### src/rtl/pio_loader_if.sv
// Bundle between pio_loader, its instruction memory and the downstream pio block.
// master = loader side; slave = host/memory/pio side.
// Optional PIO_LOADER_IMM_EN adds the immediate-instruction request fields.
interface pio_loader_if #(
  parameter int ADDR_W = 5
);
  logic              start;
  logic [1:0]        machine;
  logic [5:0]        plen;
  logic [31:0]       exec_ctrl;
  logic [23:0]       div;
  logic [31:0]       pin_grps;
  logic [3:0]        en_mask;
`ifdef PIO_LOADER_IMM_EN
  logic              imm_req;
  logic [15:0]       imm_instr;
`endif
  logic [ADDR_W-1:0] prog_addr;
  logic [15:0]       prog_data;
  logic [3:0]        action;
  logic [ADDR_W-1:0] index;
  logic [1:0]        mindex;
  logic [31:0]       din;
  logic              busy;
  logic              done;

`ifdef PIO_LOADER_IMM_EN
  modport master (
    input  start, machine, plen, exec_ctrl, div, pin_grps, en_mask, imm_req, imm_instr, prog_data,
    output prog_addr, action, index, mindex, din, busy, done
  );
  modport slave (
    output start, machine, plen, exec_ctrl, div, pin_grps, en_mask, imm_req, imm_instr, prog_data,
    input  prog_addr, action, index, mindex, din, busy, done
  );
`else
  modport master (
    input  start, machine, plen, exec_ctrl, div, pin_grps, en_mask, prog_data,
    output prog_addr, action, index, mindex, din, busy, done
  );
  modport slave (
    output start, machine, plen, exec_ctrl, div, pin_grps, en_mask, prog_data,
    input  prog_addr, action, index, mindex, din, busy, done
  );
`endif
endinterface

### src/rtl/pio_loader.sv
// Streams a program from sync instruction memory into pio, then PEND/DIV/GRPS/EN (opt. IMM), one action per clock.
// Latency: FETCH 1 cycle after start, INSTR k at 2+k, done at 6+plen (7+plen with IMM); outputs registered.
// No backpressure: pio accepts every action; start while busy or in FIN is dropped. Optional: PIO_LOADER_IMM_EN.
module pio_loader #(
  parameter int PROG_DEPTH = 32,
  parameter int ADDR_W     = 5
) (
  input  logic       clk,
  input  logic       reset,
  pio_loader_if.master bus
);

  typedef enum logic [3:0] {
    S_IDLE, S_FETCH, S_INSTR, S_PEND, S_DIV, S_GRPS, S_EN, S_IMM, S_FIN
  } state_t;

  localparam logic [3:0] A_NONE  = 4'd0;
  localparam logic [3:0] A_INSTR = 4'd1;
  localparam logic [3:0] A_PEND  = 4'd2;
  localparam logic [3:0] A_GRPS  = 4'd5;
  localparam logic [3:0] A_EN    = 4'd6;
  localparam logic [3:0] A_DIV   = 4'd7;
`ifdef PIO_LOADER_IMM_EN
  localparam logic [3:0] A_IMM   = 4'd9;
`endif
  localparam logic [5:0] DEPTH6  = 6'(PROG_DEPTH);
  localparam logic [5:0] LAST6   = 6'(PROG_DEPTH - 1);

  state_t            state_q, state_d;
  logic [5:0]        k_q, k_d;
  logic [5:0]        plen_q, plen_d;
  logic [31:0]       ec_q, ec_d;
  logic [23:0]       div_q, div_d;
  logic [31:0]       grps_q, grps_d;
  logic [3:0]        en_q, en_d;
`ifdef PIO_LOADER_IMM_EN
  logic              imm_req_q, imm_req_d;
  logic [15:0]       imm_instr_q, imm_instr_d;
`endif
  logic [3:0]        action_q, action_d;
  logic [ADDR_W-1:0] index_q, index_d;
  logic [1:0]        mindex_q, mindex_d;
  logic [31:0]       din_q, din_d;
  logic [ADDR_W-1:0] prog_addr_q, prog_addr_d;
  logic              busy_q, busy_d;
  logic              done_q, done_d;

  // Read address never walks past the last slot, even on a full-depth program.
  function automatic logic [ADDR_W-1:0] sat_addr(input logic [5:0] a);
    return (a > LAST6) ? ADDR_W'(LAST6) : ADDR_W'(a);
  endfunction

  // Next-state, shadow latching and next registered outputs.
  always_comb begin
    state_d     = state_q;
    k_d         = k_q;
    plen_d      = plen_q;
    ec_d        = ec_q;
    div_d       = div_q;
    grps_d      = grps_q;
    en_d        = en_q;
`ifdef PIO_LOADER_IMM_EN
    imm_req_d   = imm_req_q;
    imm_instr_d = imm_instr_q;
`endif
    action_d    = A_NONE;
    index_d     = index_q;
    mindex_d    = mindex_q;
    din_d       = din_q;
    prog_addr_d = prog_addr_q;
    busy_d      = busy_q;
    done_d      = 1'b0;
    case (state_q)
      S_IDLE: begin
        if (bus.start) begin
          plen_d      = (bus.plen > DEPTH6) ? DEPTH6 : bus.plen;
          ec_d        = bus.exec_ctrl;
          div_d       = bus.div;
          grps_d      = bus.pin_grps;
          en_d        = bus.en_mask;
`ifdef PIO_LOADER_IMM_EN
          imm_req_d   = bus.imm_req;
          imm_instr_d = bus.imm_instr;
`endif
          mindex_d    = bus.machine;
          prog_addr_d = '0;
          busy_d      = 1'b1;
          state_d     = S_FETCH;
        end
      end
      S_FETCH: begin
        k_d = '0;
        if (plen_q != 6'd0) begin
          state_d     = S_INSTR;
          action_d    = A_INSTR;
          index_d     = '0;
          prog_addr_d = sat_addr(6'd1);
        end else begin
          state_d  = S_PEND;
          action_d = A_PEND;
          din_d    = ec_q;
        end
      end
      S_INSTR: begin
        if (k_q == plen_q - 6'd1) begin
          state_d  = S_PEND;
          action_d = A_PEND;
          din_d    = ec_q;
        end else begin
          k_d         = k_q + 6'd1;
          action_d    = A_INSTR;
          index_d     = ADDR_W'(k_q + 6'd1);
          prog_addr_d = sat_addr(k_q + 6'd2);
        end
      end
      S_PEND: begin
        state_d  = S_DIV;
        action_d = A_DIV;
        din_d    = {8'h00, div_q};
      end
      S_DIV: begin
        state_d  = S_GRPS;
        action_d = A_GRPS;
        din_d    = grps_q;
      end
      S_GRPS: begin
        state_d  = S_EN;
        action_d = A_EN;
        din_d    = {28'h0, en_q};
      end
      S_EN: begin
`ifdef PIO_LOADER_IMM_EN
        if (imm_req_q) begin
          state_d  = S_IMM;
          action_d = A_IMM;
          din_d    = {16'h0, imm_instr_q};
        end else begin
          state_d = S_FIN;
          busy_d  = 1'b0;
          done_d  = 1'b1;
        end
`else
        state_d = S_FIN;
        busy_d  = 1'b0;
        done_d  = 1'b1;
`endif
      end
      S_IMM: begin
        state_d = S_FIN;
        busy_d  = 1'b0;
        done_d  = 1'b1;
      end
      S_FIN:   state_d = S_IDLE;
      default: state_d = S_IDLE;
    endcase
  end

  // State, shadow and output registers; reset aborts any partial load.
  always_ff @(posedge clk or negedge reset) begin
    if (!reset) begin
      state_q     <= S_IDLE;
      k_q         <= '0;
      plen_q      <= '0;
      ec_q        <= '0;
      div_q       <= '0;
      grps_q      <= '0;
      en_q        <= '0;
`ifdef PIO_LOADER_IMM_EN
      imm_req_q   <= 1'b0;
      imm_instr_q <= '0;
`endif
      action_q    <= A_NONE;
      index_q     <= '0;
      mindex_q    <= '0;
      din_q       <= '0;
      prog_addr_q <= '0;
      busy_q      <= 1'b0;
      done_q      <= 1'b0;
    end else begin
      state_q     <= state_d;
      k_q         <= k_d;
      plen_q      <= plen_d;
      ec_q        <= ec_d;
      div_q       <= div_d;
      grps_q      <= grps_d;
      en_q        <= en_d;
`ifdef PIO_LOADER_IMM_EN
      imm_req_q   <= imm_req_d;
      imm_instr_q <= imm_instr_d;
`endif
      action_q    <= action_d;
      index_q     <= index_d;
      mindex_q    <= mindex_d;
      din_q       <= din_d;
      prog_addr_q <= prog_addr_d;
      busy_q      <= busy_d;
      done_q      <= done_d;
    end
  end

  // Memory data arrives straight from the memory's own output register,
  // so INSTR payload bypasses din_q to land in the same cycle as its index.
  assign bus.din       = (action_q == A_INSTR) ? {16'h0, bus.prog_data} : din_q;
  assign bus.action    = action_q;
  assign bus.index     = index_q;
  assign bus.mindex    = mindex_q;
  assign bus.prog_addr = prog_addr_q;
  assign bus.busy      = busy_q;
  assign bus.done      = done_q;

endmodule

### src/flat_wrapper.sv
// flat-port wrapper written by rule: the top's interface ports become plain ports
module pio_loader_flat 
#(
  parameter int PROG_DEPTH = 32,
  parameter int ADDR_W     = 5
)
  (clk, reset, bus_start, bus_machine, bus_plen, bus_exec_ctrl, bus_div, bus_pin_grps, bus_en_mask, bus_prog_data, bus_prog_addr, bus_action, bus_index, bus_mindex, bus_din, bus_busy, bus_done);
  pio_loader_if #(.ADDR_W(ADDR_W)) bus_i ();
  input  logic clk;
  input  logic reset;
  input wire logic [$bits(bus_i.start)-1:0] bus_start;
  input wire logic [$bits(bus_i.machine)-1:0] bus_machine;
  input wire logic [$bits(bus_i.plen)-1:0] bus_plen;
  input wire logic [$bits(bus_i.exec_ctrl)-1:0] bus_exec_ctrl;
  input wire logic [$bits(bus_i.div)-1:0] bus_div;
  input wire logic [$bits(bus_i.pin_grps)-1:0] bus_pin_grps;
  input wire logic [$bits(bus_i.en_mask)-1:0] bus_en_mask;
  input wire logic [$bits(bus_i.prog_data)-1:0] bus_prog_data;
  output wire logic [$bits(bus_i.prog_addr)-1:0] bus_prog_addr;
  output wire logic [$bits(bus_i.action)-1:0] bus_action;
  output wire logic [$bits(bus_i.index)-1:0] bus_index;
  output wire logic [$bits(bus_i.mindex)-1:0] bus_mindex;
  output wire logic [$bits(bus_i.din)-1:0] bus_din;
  output wire logic [$bits(bus_i.busy)-1:0] bus_busy;
  output wire logic [$bits(bus_i.done)-1:0] bus_done;
  assign bus_i.start = bus_start;
  assign bus_i.machine = bus_machine;
  assign bus_i.plen = bus_plen;
  assign bus_i.exec_ctrl = bus_exec_ctrl;
  assign bus_i.div = bus_div;
  assign bus_i.pin_grps = bus_pin_grps;
  assign bus_i.en_mask = bus_en_mask;
  assign bus_i.prog_data = bus_prog_data;
  assign bus_prog_addr = bus_i.prog_addr;
  assign bus_action = bus_i.action;
  assign bus_index = bus_i.index;
  assign bus_mindex = bus_i.mindex;
  assign bus_din = bus_i.din;
  assign bus_busy = bus_i.busy;
  assign bus_done = bus_i.done;
  pio_loader #(.PROG_DEPTH(PROG_DEPTH), .ADDR_W(ADDR_W)) u_core (.clk(clk), .reset(reset), .bus(bus_i));
endmodule
### config.mk
export PLATFORM = ihp-sg13g2
export DESIGN_NAME = pio_loader_flat
export DESIGN_NICKNAME = d
export VERILOG_FILES = /design/src/rtl/pio_loader_if.sv /design/src/rtl/pio_loader.sv /design/src/flat_wrapper.sv
export SDC_FILE = /design/constraint.sdc
export NUM_CORES = 1
export LEC_CHECK = 0
export BUFFER_PORTS_ARGS = -buffer_cell sg13g2_buf_4
export CORE_MARGIN = 18
export CORE_UTILIZATION = 48
export CTS_CLUSTER_SIZE = 4
export DETAILED_ROUTE_END_ITERATION = 8
export PLACE_DENSITY = 0.72
export SYNTH_ARGS = -nofsm -noshare
export SYNTH_HDL_FRONTEND = slang
export SYNTH_SLANG_ARGS = --single-unit
### constraint.sdc
create_clock -name clk -period 1.7 [get_ports clk]
set_input_delay 0.17 -clock clk [delete_from_list [all_inputs] [get_ports clk]]
set_output_delay 0.17 -clock clk [all_outputs]
set_load 0.02 [all_outputs]
# Word level (Yosys, flattened, before mapping)

Cells that the tools add are included.

Bits in registers: 158
Input bits: 119
Output and inout port bits: 50
Word-level logic and storage cells: 72

Add/sub/neg operators: 3
$lt $le $gt $ge: 2
Equal/unequal tests: 14
Mux-type cells: 25
Reduce and logical (&&, ||, !) cells: 14

Operators by type and width:

| operator              | count |
|---|---|
| $pmux W32 S5          | 1 |
| $mux W32              | 3 |
| $mux W5               | 6 |
| $pmux W4 S7           | 1 |
| $pmux W4 S5           | 1 |
| $eq A4 B3 Y1 const B  | 4 |
| $pmux W5 S3           | 1 |
| $mux W6               | 2 |
| $pmux W6 S2           | 1 |
| $pmux W5 S2           | 1 |
| $eq A4 B1 Y1 const B  | 2 |
| $eq A4 B2 Y1 const B  | 2 |
| $mux W4               | 2 |
| $reduce_and A2 Y1     | 4 |
| $add A6 B1 Y6 const B | 1 |
| $add A6 B2 Y6 const B | 1 |
| $eq A6 B6 Y1          | 1 |
| $gt A6 B5 Y1 const B  | 1 |
| $gt A6 B6 Y1 const B  | 1 |
| $ne A2 B2 Y1 const B  | 3 |
| $reduce_and A3 Y1     | 2 |
| $reduce_bool A6 Y1    | 1 |
| $sub A6 B1 Y6 const B | 1 |
| $reduce_bool A5 Y1    | 1 |
| other kinds (9)       | 14 |

# Longest topological paths before layout

Gate-level depths: netlist of run 1.

Depth in word-level cells: 5
Gate-level depth with buffers: 10
Mapped depth without buffers: 6

# Worst setup path after synthesis of run 1

No wires, ideal clock.

Path type: reg-to-reg
From: register u_core.plen_q[0]
To: register u_core.din_q[10]
Library setup time: 122 ps
Data arrival time: 1267 ps
Data required time: 1578 ps
Path slack: 311 ps
Cell stages (with the launch flop): 11
Path buffers: 4
Clock period less this slack: 1389 ps
Cells stage by stage: dfrbpq_1 -> buf_8 -> nor4_2 -> a21oi_1 -> o21ai_1 -> a221oi_1 -> buf_4 -> o21ai_1 -> buf_4 -> buf_16 -> mux2_1

Longest elaborated chain between the ends: 4
Elaborated cells between the ends (all ways): 6
Classes of those cells: add/sub: 1; eq/ne: 3; reduce/logical: 2

Ends and longest elaborated chain:

| item                          | RTL line          | text |
|---|---|---|
| from (decl)                   | pio_loader.sv:31  | `logic [5:0] plen_q, plen_d;` |
| from (signal assigned)        | pio_loader.sv:182 | `plen_q <= plen_d;` |
| $sub A6 B1 Y6                 | pio_loader.sv:105 | `if (k_q == plen_q - 6'd1) begin` |
| $eq A6 B6 Y1                  | pio_loader.sv:105 |  |
| $ne A2 B1 Y1 (no line)        | --                |  |
| $reduce_and A3 Y1 (no line) * | --                |  |
| to (signal assigned)          | pio_loader.sv:194 | `din_q <= din_d;` |
| to (decl)                     | pio_loader.sv:43  | `logic [31:0] din_q, din_d;` |

Mark *: on every way between the ends. The rest lies on a longest branch, timed or not.
A chain may end at the register's enable or synchronous reset.

# Final worst setup path of run 1

From: register u_core.action_q[0], in the netlist u_core.bus.action[0]
To: output bus_din[5]

Longest elaborated chain between the ends: 2

Ends and longest elaborated chain:

| item                   | RTL line           | text |
|---|---|---|
| from (decl)            | pio_loader.sv:40   | `logic [3:0] action_q, action_d;` |
| from (signal assigned) | pio_loader.sv:191  | `action_q <= action_d;` |
| $eq A4 B1 Y1           | pio_loader.sv:203  | `assign bus.din = (action_q == A_INSTR) ? {16'h0, bus.prog_data} : din_q;` |
| $mux W32               | pio_loader.sv:203  |  |
| to (decl)              | flat_wrapper.sv:23 | `output wire logic [$bits(bus_i.din)-1:0] bus_din;` |

No other way between the ends.

==> flow_summary.json, run 1 <==
{
  "status": "complete, but fails checks",
  "failed_checks": "fanout limit",
  "maxSlewHeadroom_pct": 86.6,
  "hold_start": "bus_plen[5]",
  "synth_most_common_cell": "dfrbpq_1",
  "r2r_cells": 8,
  "drtIter0Drc": 322,
  "clock-sinks": 157,
  "drt_first_pass_iters": 4,
  "fin_ws_ns": 0.120,
  "yosys.area.top_type_share_pct": 57.4,
  "reg2reg_to": "u_core.k_q[0]",
  "hold_path_class": "input port to flop",
  "fin_crit_ns": 1.58,
  "arrival_ns": 1.41,
  "yosysWarnings": 1,
  "power.switching_mw": 4.52,
  "insertion_delay_ns": 0.37,
  "dr_wl_metal4_microns": 736,
  "grt_first_pass_wirelength_microns": 45400,
  "htreeDepth": 5,
  "io_pins": 169,
  "synthSimpleGateAreaFrac_pct": 7.50,
  "grt.total_usage_pct": 9.59,
  "slew_violations": 0,
  "start_util_pct": 49.5,
  "setup_tns_ns": 0,
  "grt_pass1_vias": 6336,
  "finalSetupViolCount": 0,
  "die_w_microns": 203,
  "crit_type": "flop to output pin",
  "synth_xor_area_share_pct": 0.866,
  "drive_above_1_share_pct": 23.6,
  "grt_max_degree": 17,
  "hpwl_microns": 21300,
  "fin_skew_ns": 0.00733,
  "drt-metal2-wl_microns": 16500,
  "antenna_found_initial": 0,
  "nWellTaps": 0,
  "coreArea_sq_um": 27100,
  "synth_area_sq_um": 13400,
  "yosysSeqAreaShare_pct": 57.4,
  "syn-num-nets": 747,
  "wirelength_microns": 29300,
  "max_freq_ghz": 0.633,
  "r2r_slack_ns": 0.13,
  "p_per_area_nw_per_um2": 953,
  "cp_max_fo": 8,
  "worst_hold_path.endpoint": "u_core.plen_q[5]",
  "portBuffers": 167,
  "num_antenna_cells": 0,
  "drv_fanout": 1,
  "grt-ovfl-total": 0,
  "max_stage_delay_ns": 0.21,
  "ys_types": 31,
  "detail_route.wl_per_cell_microns": 29.8,
  "leakagePower_nw": 702,
  "path_clk_slew_ns": 0.03,
  "areaGrowthSynthToFinish_pct": 42.4,
  "synth-compound-area-share_pct": 7.82,
  "power.internal_mw": 13.7,
  "synth_seq_cells": 157,
  "fin_nets": 1102,
  "syn_area_per_cell_sq_um": 21.4,
  "maxCapViolCount": 0,
  "drc": 0,
  "gp_congestion": 0.559,
  "r2r_start": "u_core.k_q[1]",
  "cts-buffers-inserted": 49,
  "synth_comb_area_leader": "multiplexers",
  "fin_crit_sh_pct": 92.9,
  "root_buffer": "buf_8",
  "cp-end-kind": "output pin",
  "cpMostUsedCell": "buf_4",
  "hold_violations": 0,
  "critPathSlowestCell": "dfrbpq_1",
  "syn_inst": 628,
  "clkPwrFrac_pct": 22.0,
  "power_frac_comb_pct": 32.6,
  "wl_metal3_microns": 12000,
  "synth.largest_area_cell": "dfrbpq_1",
  "rows": 43,
  "synthTopCellsByArea": "dfrbpq_1 57%, mux2_1 20%, o21ai_1 3.5%",
  "post-cts-setup-buffers": 0,
  "crit_required_ns": 1.53,
  "viasPerCell": 6.03,
  "yosys-top-cells-count": "157 x dfrbpq_1, 150 x mux2_1, 51 x o21ai_1",
  "cts_max_path_buffers": 3,
  "preCtsSetupSlack_ns": 0.109,
  "antenna_left": 0,
  "yosys_most_used_dff": "dfrbpq_1",
  "switching_share_pct": 24.8,
  "rsz0062_at_grt": "false",
  "startpoint_type": "flop",
  "worst_slew_pin_slew_ns": 0.337,
  "num-fill-cells": 1100,
  "muxShareOfSynthArea_pct": 20.3,
  "die_h_microns": 203,
  "die_area_sq_um": 41300,
  "holdPathStages": 2,
  "cts_tree": "built",
  "crit_chain": "inv_1 > nor3_1 > buf_4 > buf_4 > mux2_1 > buf_4",
  "power_frac_seq_pct": 45.3,
  "dr_total_vias": 5938,
  "vdd_drop_max_mv": 76.2
}
==> worst max path at each step <==
| stage | from | endpoint | slack [ns] | depth (start not counted) |
|---|---|---|---|---|
| detailed placement | u_core.plen_q[0] | u_core.din_q[13] | 0.11 | 8 |
| CTS | u_core.bus.action[0] | bus_din[9] | 0.06 | 6 |
| floorplan | u_core.plen_q[0] | u_core.din_q[10] | 0.31 | 10 |
| global placement | u_core.plen_q[0] | u_core.din_q[17] | 0.15 | 8 |
| global route | u_core.plen_q[0] | u_core.din_q[23] | 0.01 | 8 |
| finish | u_core.bus.action[0] | bus_din[5] | 0.12 | 6 |
==> cell type report <==
cell class              count  area, sq um  share of cell area, %
tie cells                   1         7.26                 0.0380
multi-input cells         375         4890                   25.6
repair buffers            350         4720                   24.7
inverters                  49          267                   1.40
clock buffers              49         1500                   7.87
flip-flops and latches    157         7690                   40.3
clock inverters             3         16.3                 0.0855
==> power by group through the flow <==
stage                     Sequential, mW  Combinational, mW  Clock (mW)
after floorplan                     8.01               4.32           0
after global placement              8.26               5.60           0
after detailed placement            8.29               5.70           0
after CTS                           8.27               5.89        4.04
after global routing                8.40               6.41        4.22
final                               8.25               5.94        4.01
==> state kept, by name, indices dropped and copies added (netlist names) <==
| register | count |
|---|---|
| u_core.bus.mindex | 2 |
| u_core.en_q | 4 |
| u_core.bus.prog_addr | 5 |
| u_core.din_q | 32 |
| u_core.bus.done | 1 |
| u_core.grps_q | 32 |
| u_core.plen_q | 6 |
| u_core.bus.action | 3 |
| u_core.state_q | 4 |
| u_core.ec_q | 32 |
| u_core.bus.busy | 1 |
| u_core.k_q | 6 |
| u_core.bus.index | 5 |
| u_core.div_q | 24 |
==> per-stage QoR <==
step	area (sq um)	hold WS, ns	power, mW	cells	utilization (%)
3_3_place_gp	15900	0.292	13.9	833	58.9
2_1_floorplan	13400	0.267	12.3	628	-
6_report	19100	0.0201	18.2	984	70.6
4_1_cts	19100	0.00396	18.2	983	70.4
3_5_place_dp	15900	0.303	14.0	833	58.9
5_1_grt	19100	0.00456	19.0	984	70.6
==> critical path, delay by kind of cell, from the launching register on <==
family | cells | cell delay [ns]
flip-flops | 1 | 0.21
AND/OR/NAND/NOR | 1 | 0.16
multiplexers | 1 | 0.19
buffers and inverters | 4 | 0.48
==> metal layers <==
| layer | vias up | track usage (%) | part of all wire [%] |
|---|---|---|---|
| Metal1 | 3013 | - | - |
| Metal2 | 2816 | 25.0 | 56 |
| Metal3 | 107 | 14.0 | 41 |
| Metal4 | 2 | 0.686 | 2.5 |
| Metal5 | - | 0 | 0.024 |
==> cells in the final DEF, fill, tap and decap left out, drive strengths merged, types with 3 or more instances in the layout <==
| cell | synthesis | final |
|---|---|---|
| nand3 | 7 | 7 |
| nand2b | 13 | 13 |
| dlygate4sd3 | 0 | 99 |
| buf | 46 | 300 |
| inv | 49 | 52 |
| a21o | 6 | 6 |
| xnor2 | 6 | 6 |
| nand4 | 6 | 6 |
| a22oi | 36 | 36 |
| nor2 | 22 | 22 |
| nor4 | 3 | 3 |
| nand2 | 14 | 14 |
| or3 | 3 | 3 |
| nor3 | 3 | 3 |
| o21ai | 51 | 51 |
| and2 | 3 | 3 |
| a21oi | 10 | 10 |
| or2 | 7 | 7 |
| mux2 | 150 | 150 |
| nor2b | 27 | 27 |
| dfrbpq | 157 | 157 |
==> cell families after synthesis <==
logic type	after synthesis
AO/OA/AOI/OAI	105
XOR/XNOR	8
buffers and inverters	95
flip-flops	157
multiplexers	150
other	1
AND/OR/NAND/NOR	112
==> repair_timing <==
| item | in CTS | in global routing |
|---|---|---|
| endpoints found under the setup margin | 0 | 27 |
| endpoints found under the hold margin | 98 | 1 |
| gates resized for setup | 0 | 6 |
| hold buffers | 98 | 1 |
Power figures use the tool's default switching activity.
==> run 2: changes to the inputs <==
- CELL_PAD_IN_SITES_DETAIL_PLACEMENT: not set -> 0
- CELL_PAD_IN_SITES_GLOBAL_PLACEMENT: not set -> 1
- CORE_UTILIZATION: 48 -> 45
- PLACE_DENSITY: 0.72 -> 0.81
- clock period: 1.7 -> 1.5 ns (I/O delays scaled with it)
==> run 2 against run 1 <==
  * Sequential cell count stayed put
  * Count of clock-buffer cells in the layout stayed put
  * First-iteration DRC count is 36% lower
  * Highest routed layer is now Metal4
  * Total power is 18% higher
  * Via count is 1.5% lower
  * Non-clock buffer count is 27 higher
  * Worst hold slack better by 0.15 ns
  * Combinational power is 27% higher
  * The flow still finishes with violations (fanout limit)
  * Critical path type is now flop to flop
  * Largest power group unchanged
==> flow_summary.json, run 2 (synthesis results as in run 1) <==
{
  "placedCellCount": 848,
  "rows": 45,
  "grt-ovfl-total": 0,
  "cp_max_fo": 7,
  "root_buffer": "buf_8",
  "r2r_cells": 10,
  "power.internal_mw": 16.2,
  "most-common-layout-cells": "176 x buf_4, 153 x dfrbpq_1, 150 x mux2_1",
  "die_area_sq_um": 43500,
  "r2r_start": "u_core.plen_q[0]",
  "vdd_drop_max_mv": 14.0,
  "fin_crit_ns": 1.47,
  "drt_first_pass_iters": 5,
  "drive_above_1_share_pct": 25.9,
  "maxCapViolCount": 0,
  "reg2reg_to": "u_core.din_q[29]",
  "antenna_left": 0,
  "hpwl_microns": 22100,
  "failed_checks": "fanout limit",
  "top_regs": "u_core.din_q: 32 flops, u_core.ec_q: 32 flops, u_core.grps_q: 32 flops",
  "setup_tns_ns": 0,
  "arrival_ns": 1.71,
  "grt_max_degree": 17,
  "grt_first_pass_wirelength_microns": 45600,
  "io_pins": 169,
  "finish.utilization_pct": 67.0,
  "coreArea_sq_um": 29300,
  "place_area_sq_um": 16100,
  "fin_skew_ns": 0.00525,
  "viasPerCell": 5.78,
  "drtIter0Drc": 207,
  "wirelength_microns": 29700,
  "fin_cells": 1011,
  "hold_violations": 0,
  "drv_fanout": 1,
  "startpoint_type": "flop",
  "hold_path_class": "input port to async pin",
  "cts-buffers-inserted": 49,
  "antenna_found_initial": 0,
  "grt.total_usage_pct": 9.26,
  "path_clk_slew_ns": 0.02,
  "power_frac_seq_pct": 43.7,
  "p_per_area_nw_per_um2": 1090,
  "crit_required_ns": 1.74,
  "postLayoutCellArea_sq_um": 19600,
  "crit_type": "flop to flop",
  "clock-sinks": 157,
  "num_antenna_cells": 0,
  "switching_share_pct": 24.5,
  "power.switching_mw": 5.26,
  "fin_crit_sh_pct": 97.8,
  "cts_tree": "built",
  "rsz0062_at_grt": "true",
  "r2r_slack_ns": 0.03,
  "htreeDepth": 5,
  "die_w_microns": 209,
  "maxSlewHeadroom_pct": 90.4,
  "power_frac_comb_pct": 35.2,
  "status": "complete, but fails checks",
  "fin_nets": 1129,
  "nWellTaps": 0,
  "slew_violations": 0,
  "worst_slew_pin_slew_ns": 0.240,
  "insertion_delay_ns": 0.37,
  "dr_total_vias": 5846,
  "max_freq_ghz": 0.682,
  "areaGrowthSynthToFinish_pct": 46.3,
  "finalSetupViolCount": 0,
  "clkPwrFrac_pct": 21.1,
  "layout.cells.most_common": "buf_4",
  "drc": 0,
  "cp-end-kind": "flop",
  "grt_pass1_vias": 6484,
  "leakagePower_nw": 822,
  "portBuffers": 167,
  "start_util_pct": 45.8,
  "die_h_microns": 209,
  "gp_congestion": 0.572,
  "detail_route.wl_per_cell_microns": 29.4,
  "cts_max_path_buffers": 3
}
==> run 2: cell types whose count changed in the layout (fill, tap and decap cells not counted), moves of 3 or more <==
cell      delta
buf_8       +10
dfrbpq_2     +4
dfrbpq_1     -4
buf_2        +5
buf_1        +3
buf_4        +6
==> run 2: stage by stage <==
stage               power (mW)  setup slack (ns)  hold slack [ns]
finish                    21.4            0.0333            0.167
global route              22.4           -0.0729            0.165
CTS                       21.0           0.00256            0.158
detailed placement        16.1           -0.0309            0.298
global placement          15.9            0.0380            0.296
floorplan                 14.0             0.111            0.247
==> run 2: layout make-up <==
type,count,area (sq um)
clock inverters,3,16.3
tie cells,1,7.26
repair buffers,377,5220
clock buffers,49,1500
inverters,49,267
fillers,1247,9690
multi-input cells,375,4910
flip-flops and latches,157,7700
==> run 2: power by group through the flow <==
stage | clock, mW | combinational, mW | sequential, mW
2_1_floorplan | 0 | 4.90 | 9.08
3_3_place_gp | 0 | 6.58 | 9.35
3_5_place_dp | 0 | 6.73 | 9.40
4_1_cts | 4.55 | 7.09 | 9.37
5_1_grt | 4.76 | 8.12 | 9.54
6_report | 4.51 | 7.54 | 9.36
==> run 2: worst max path at each step <==
| stage | cells past startpoint | endpoint | slack, ns | from |
|---|---|---|---|---|
| after floorplan | 10 | u_core.din_q[10] | 0.11 | u_core.plen_q[0] |
| after global placement | 8 | u_core.k_q[4] | 0.04 | u_core.plen_q[1] |
| after detailed placement | 8 | u_core.k_q[1] | -0.03 | u_core.plen_q[1] |
| after CTS | 5 | bus_din[8] | 0.003 | u_core.bus.action[1] |
| after global routing | 10 | u_core.din_q[22] | -0.07 | u_core.plen_q[0] |
| final | 10 | u_core.din_q[29] | 0.03 | u_core.plen_q[0] |
==> run 2: what timing repair did <==
item	CTS	global route
gates resized for setup	11	28
cloned	0	0
setup buffers	4	7
hold endpoints to repair	100	0
pin swaps	2	7
setup endpoints to repair	46	61
hold buffers	100	0
==> run 2: worst max-delay path, stage by stage, from the launching register on <==
cell      delay [ns]
dfrbpq_2        0.20
nor4_2          0.20
buf_1           0.12
xnor2_1         0.09
o21ai_1         0.07
a221oi_1        0.09
buf_2           0.12
o21ai_1         0.09
buf_8           0.13
buf_8           0.09
mux2_1          0.13
==> run 2: metal layers <==
layer	vias to the layer above	global-route usage, %	routed length, microns
Metal1	3084	-	-
Metal2	2665	23.5	16100
Metal3	97	14.4	13000
Metal4	0	0.164	637
Metal5	-	0	0
==> run 3: changes to the inputs <==
- SETUP_SLACK_MARGIN: not set -> 0.5
==> run 3 against run 2 <==
  * The flow still finishes with violations (fanout limit)
  * Utilization up 2.4 points
  * Die area unchanged
  * Critical path depth down 2
  * Setup slack worse by 0.0050 ns
  * Final area up 3.6%
  * Cell count up 0.30%
  * Largest power group unchanged
==> flow_summary.json, run 3 (synthesis results as in run 1) <==
{
  "fin_crit_sh_pct": 98.1,
  "crit_chain": "nor4_2 > and3_1 > o21ai_1 > a221oi_1 > buf_2 > buf_1 > or4_1 > mux2_1",
  "cp-end-kind": "flop",
  "antenna_left": 0,
  "die_area_sq_um": 43500,
  "r2r_cells": 8,
  "clock-sinks": 157,
  "fin_skew_ns": 0.00698,
  "areaGrowthSynthToFinish_pct": 51.7,
  "top_regs": "u_core.din_q: 32 flops, u_core.ec_q: 32 flops, u_core.grps_q: 32 flops",
  "cp_max_fo": 7,
  "path_buf_inv": 2,
  "regArea_sq_um": 7710,
  "cp.depth": 8,
  "place_area_sq_um": 16000,
  "layout.cells.most_common": "mux2_1",
  "critPathSlowestCell": "nor4_2",
  "gp_congestion": 0.581,
  "worst_slew_pin_slew_ns": 0.291,
  "r2r_slack_ns": 0.03,
  "slew_violations": 0,
  "die_h_microns": 209,
  "crit_required_ns": 1.75,
  "most-common-layout-cells": "149 x mux2_1, 147 x dfrbpq_1, 144 x buf_4",
  "grt_pass1_vias": 6409,
  "fin_nets": 1132,
  "crit_path_end": "u_core.k_q[5]",
  "fin_crit_ns": 1.47,
  "detail_route.wl_per_cell_microns": 30.4,
  "grt.total_usage_pct": 9.36,
  "vdd_drop_max_mv": 35.4,
  "hpwl_microns": 22200,
  "postLayoutCellArea_sq_um": 20300,
  "drive_above_1_share_pct": 30.4,
  "p_per_area_nw_per_um2": 1120,
  "portBuffers": 167,
  "drv_fanout": 1,
  "drtIter0Drc": 334,
  "start_util_pct": 45.8,
  "dr_total_vias": 5902,
  "rows": 45,
  "crit_type": "flop to flop",
  "leakagePower_nw": 803,
  "path_clk_slew_ns": 0.03,
  "multi_input_area_sq_um": 5000,
  "cts_tree": "built",
  "cts_max_path_buffers": 3,
  "wl_metal3_microns": 12800,
  "fin_ws_ns": 0.0283,
  "maxCapViolCount": 0,
  "coreArea_sq_um": 29300,
  "num_antenna_cells": 0,
  "grt-ovfl-total": 0,
  "maxSlewHeadroom_pct": 88.4,
  "arrival_ns": 1.72,
  "hold_violations": 0,
  "finalSetupViolCount": 0,
  "grt_max_degree": 17,
  "viasPerCell": 5.82,
  "nWellTaps": 0,
  "wirelength_microns": 30800,
  "num-fill-cells": 1188,
  "cp_top_family": "simple AND/OR/NAND/NOR gates",
  "root_buffer": "buf_8",
  "drt_first_pass_iters": 4,
  "cts-buffers-inserted": 49,
  "htreeDepth": 5,
  "max_stage_delay_ns": 0.23,
  "timing.hold.ws_ns": 0.104,
  "finalPower_mw": 22.8,
  "r2r_start": "u_core.plen_q[3]",
  "dr_wl_metal4_microns": 626,
  "drc": 0,
  "insertion_delay_ns": 0.37,
  "status": "complete, but fails checks",
  "grt_first_pass_wirelength_microns": 45900,
  "cp-startpoint": "u_core.plen_q[3]",
  "finish.utilization_pct": 69.4,
  "failed_checks": "fanout limit",
  "startpoint_type": "flop",
  "antenna_found_initial": 0,
  "max_freq_ghz": 0.679,
  "drt-metal2-wl_microns": 17400,
  "io_pins": 169,
  "die_w_microns": 209,
  "rsz0062_at_grt": "true",
  "hold_path_class": "input port to async pin",
  "reg2reg_to": "u_core.k_q[5]",
  "preCtsSetupSlack_ns": -0.0350
}
==> run 3: cell types whose count changed in the layout (fill, tap and decap cells not counted), moves of 6 or more <==
| cell | change |
|---|---|
| buf_4 | -32 |
| buf_8 | +28 |
| nor2b_1 | -18 |
| nor2b_2 | +18 |
| buf_1 | -9 |
| buf_16 | +9 |
| buf_2 | +7 |
| dfrbpq_1 | -6 |
| dfrbpq_2 | +6 |
==> run 3: timing repair <==
item | 4_1_cts | 5_1_grt
endpoints found under the setup margin | 183 | 186
pin swaps | 9 | 8
gates resized for setup | 89 | 55
hold endpoints to repair | 99 | 1
hold buffers | 99 | 1
setup buffers | 15 | 6
==> run 3: power breakdown <==
part | total [mW] | switching [mW] | internal, mW
combinational | 8.88 | 3.36 | 5.52
clock | 4.55 | 1.39 | 3.17
sequential | 9.39 | 0.845 | 8.55
==> run 3: cell type report <==
| type | instances | area share (%) |
|---|---|---|
| clock inverter | 3 | 0.0803 |
| inverter | 49 | 1.36 |
| multi-input combinational | 375 | 24.6 |
| timing repair buffer | 380 | 28.6 |
| tie | 1 | 0.0357 |
| sequential | 157 | 37.9 |
| clock buffer | 49 | 7.40 |
==> run 3: worst min path at each step <==
stage / endpoint / cells after the start
2_1_floorplan: u_core.bus.action[0] / 0
3_5_place_dp: u_core.bus.index[2] / 2
3_3_place_gp: u_core.bus.index[3] / 2
4_1_cts: u_core.div_q[7] / 2
5_1_grt: u_core.din_q[9] / 2
6_report: u_core.din_q[9] / 2
==> run 3: through the flow <==
stage / setup TNS (ns) / cells
floorplan: 0 / 628
global placement: 0 / 841
detailed placement: -0.326 / 841
CTS: 0 / 1007
global route: -0.680 / 1014
finish: 0 / 1014
==> run 3: per-layer routing <==
| metal | GRT usage (%) | share of wire [%] | vias up |
|---|---|---|---|
| Metal3 | 14.2 | 42 | 105 |
| Metal5 | 0 | 0 | - |
| Metal1 | - | - | 3083 |
| Metal4 | 0.184 | 2.0 | 0 |
| Metal2 | 24.1 | 56 | 2714 |
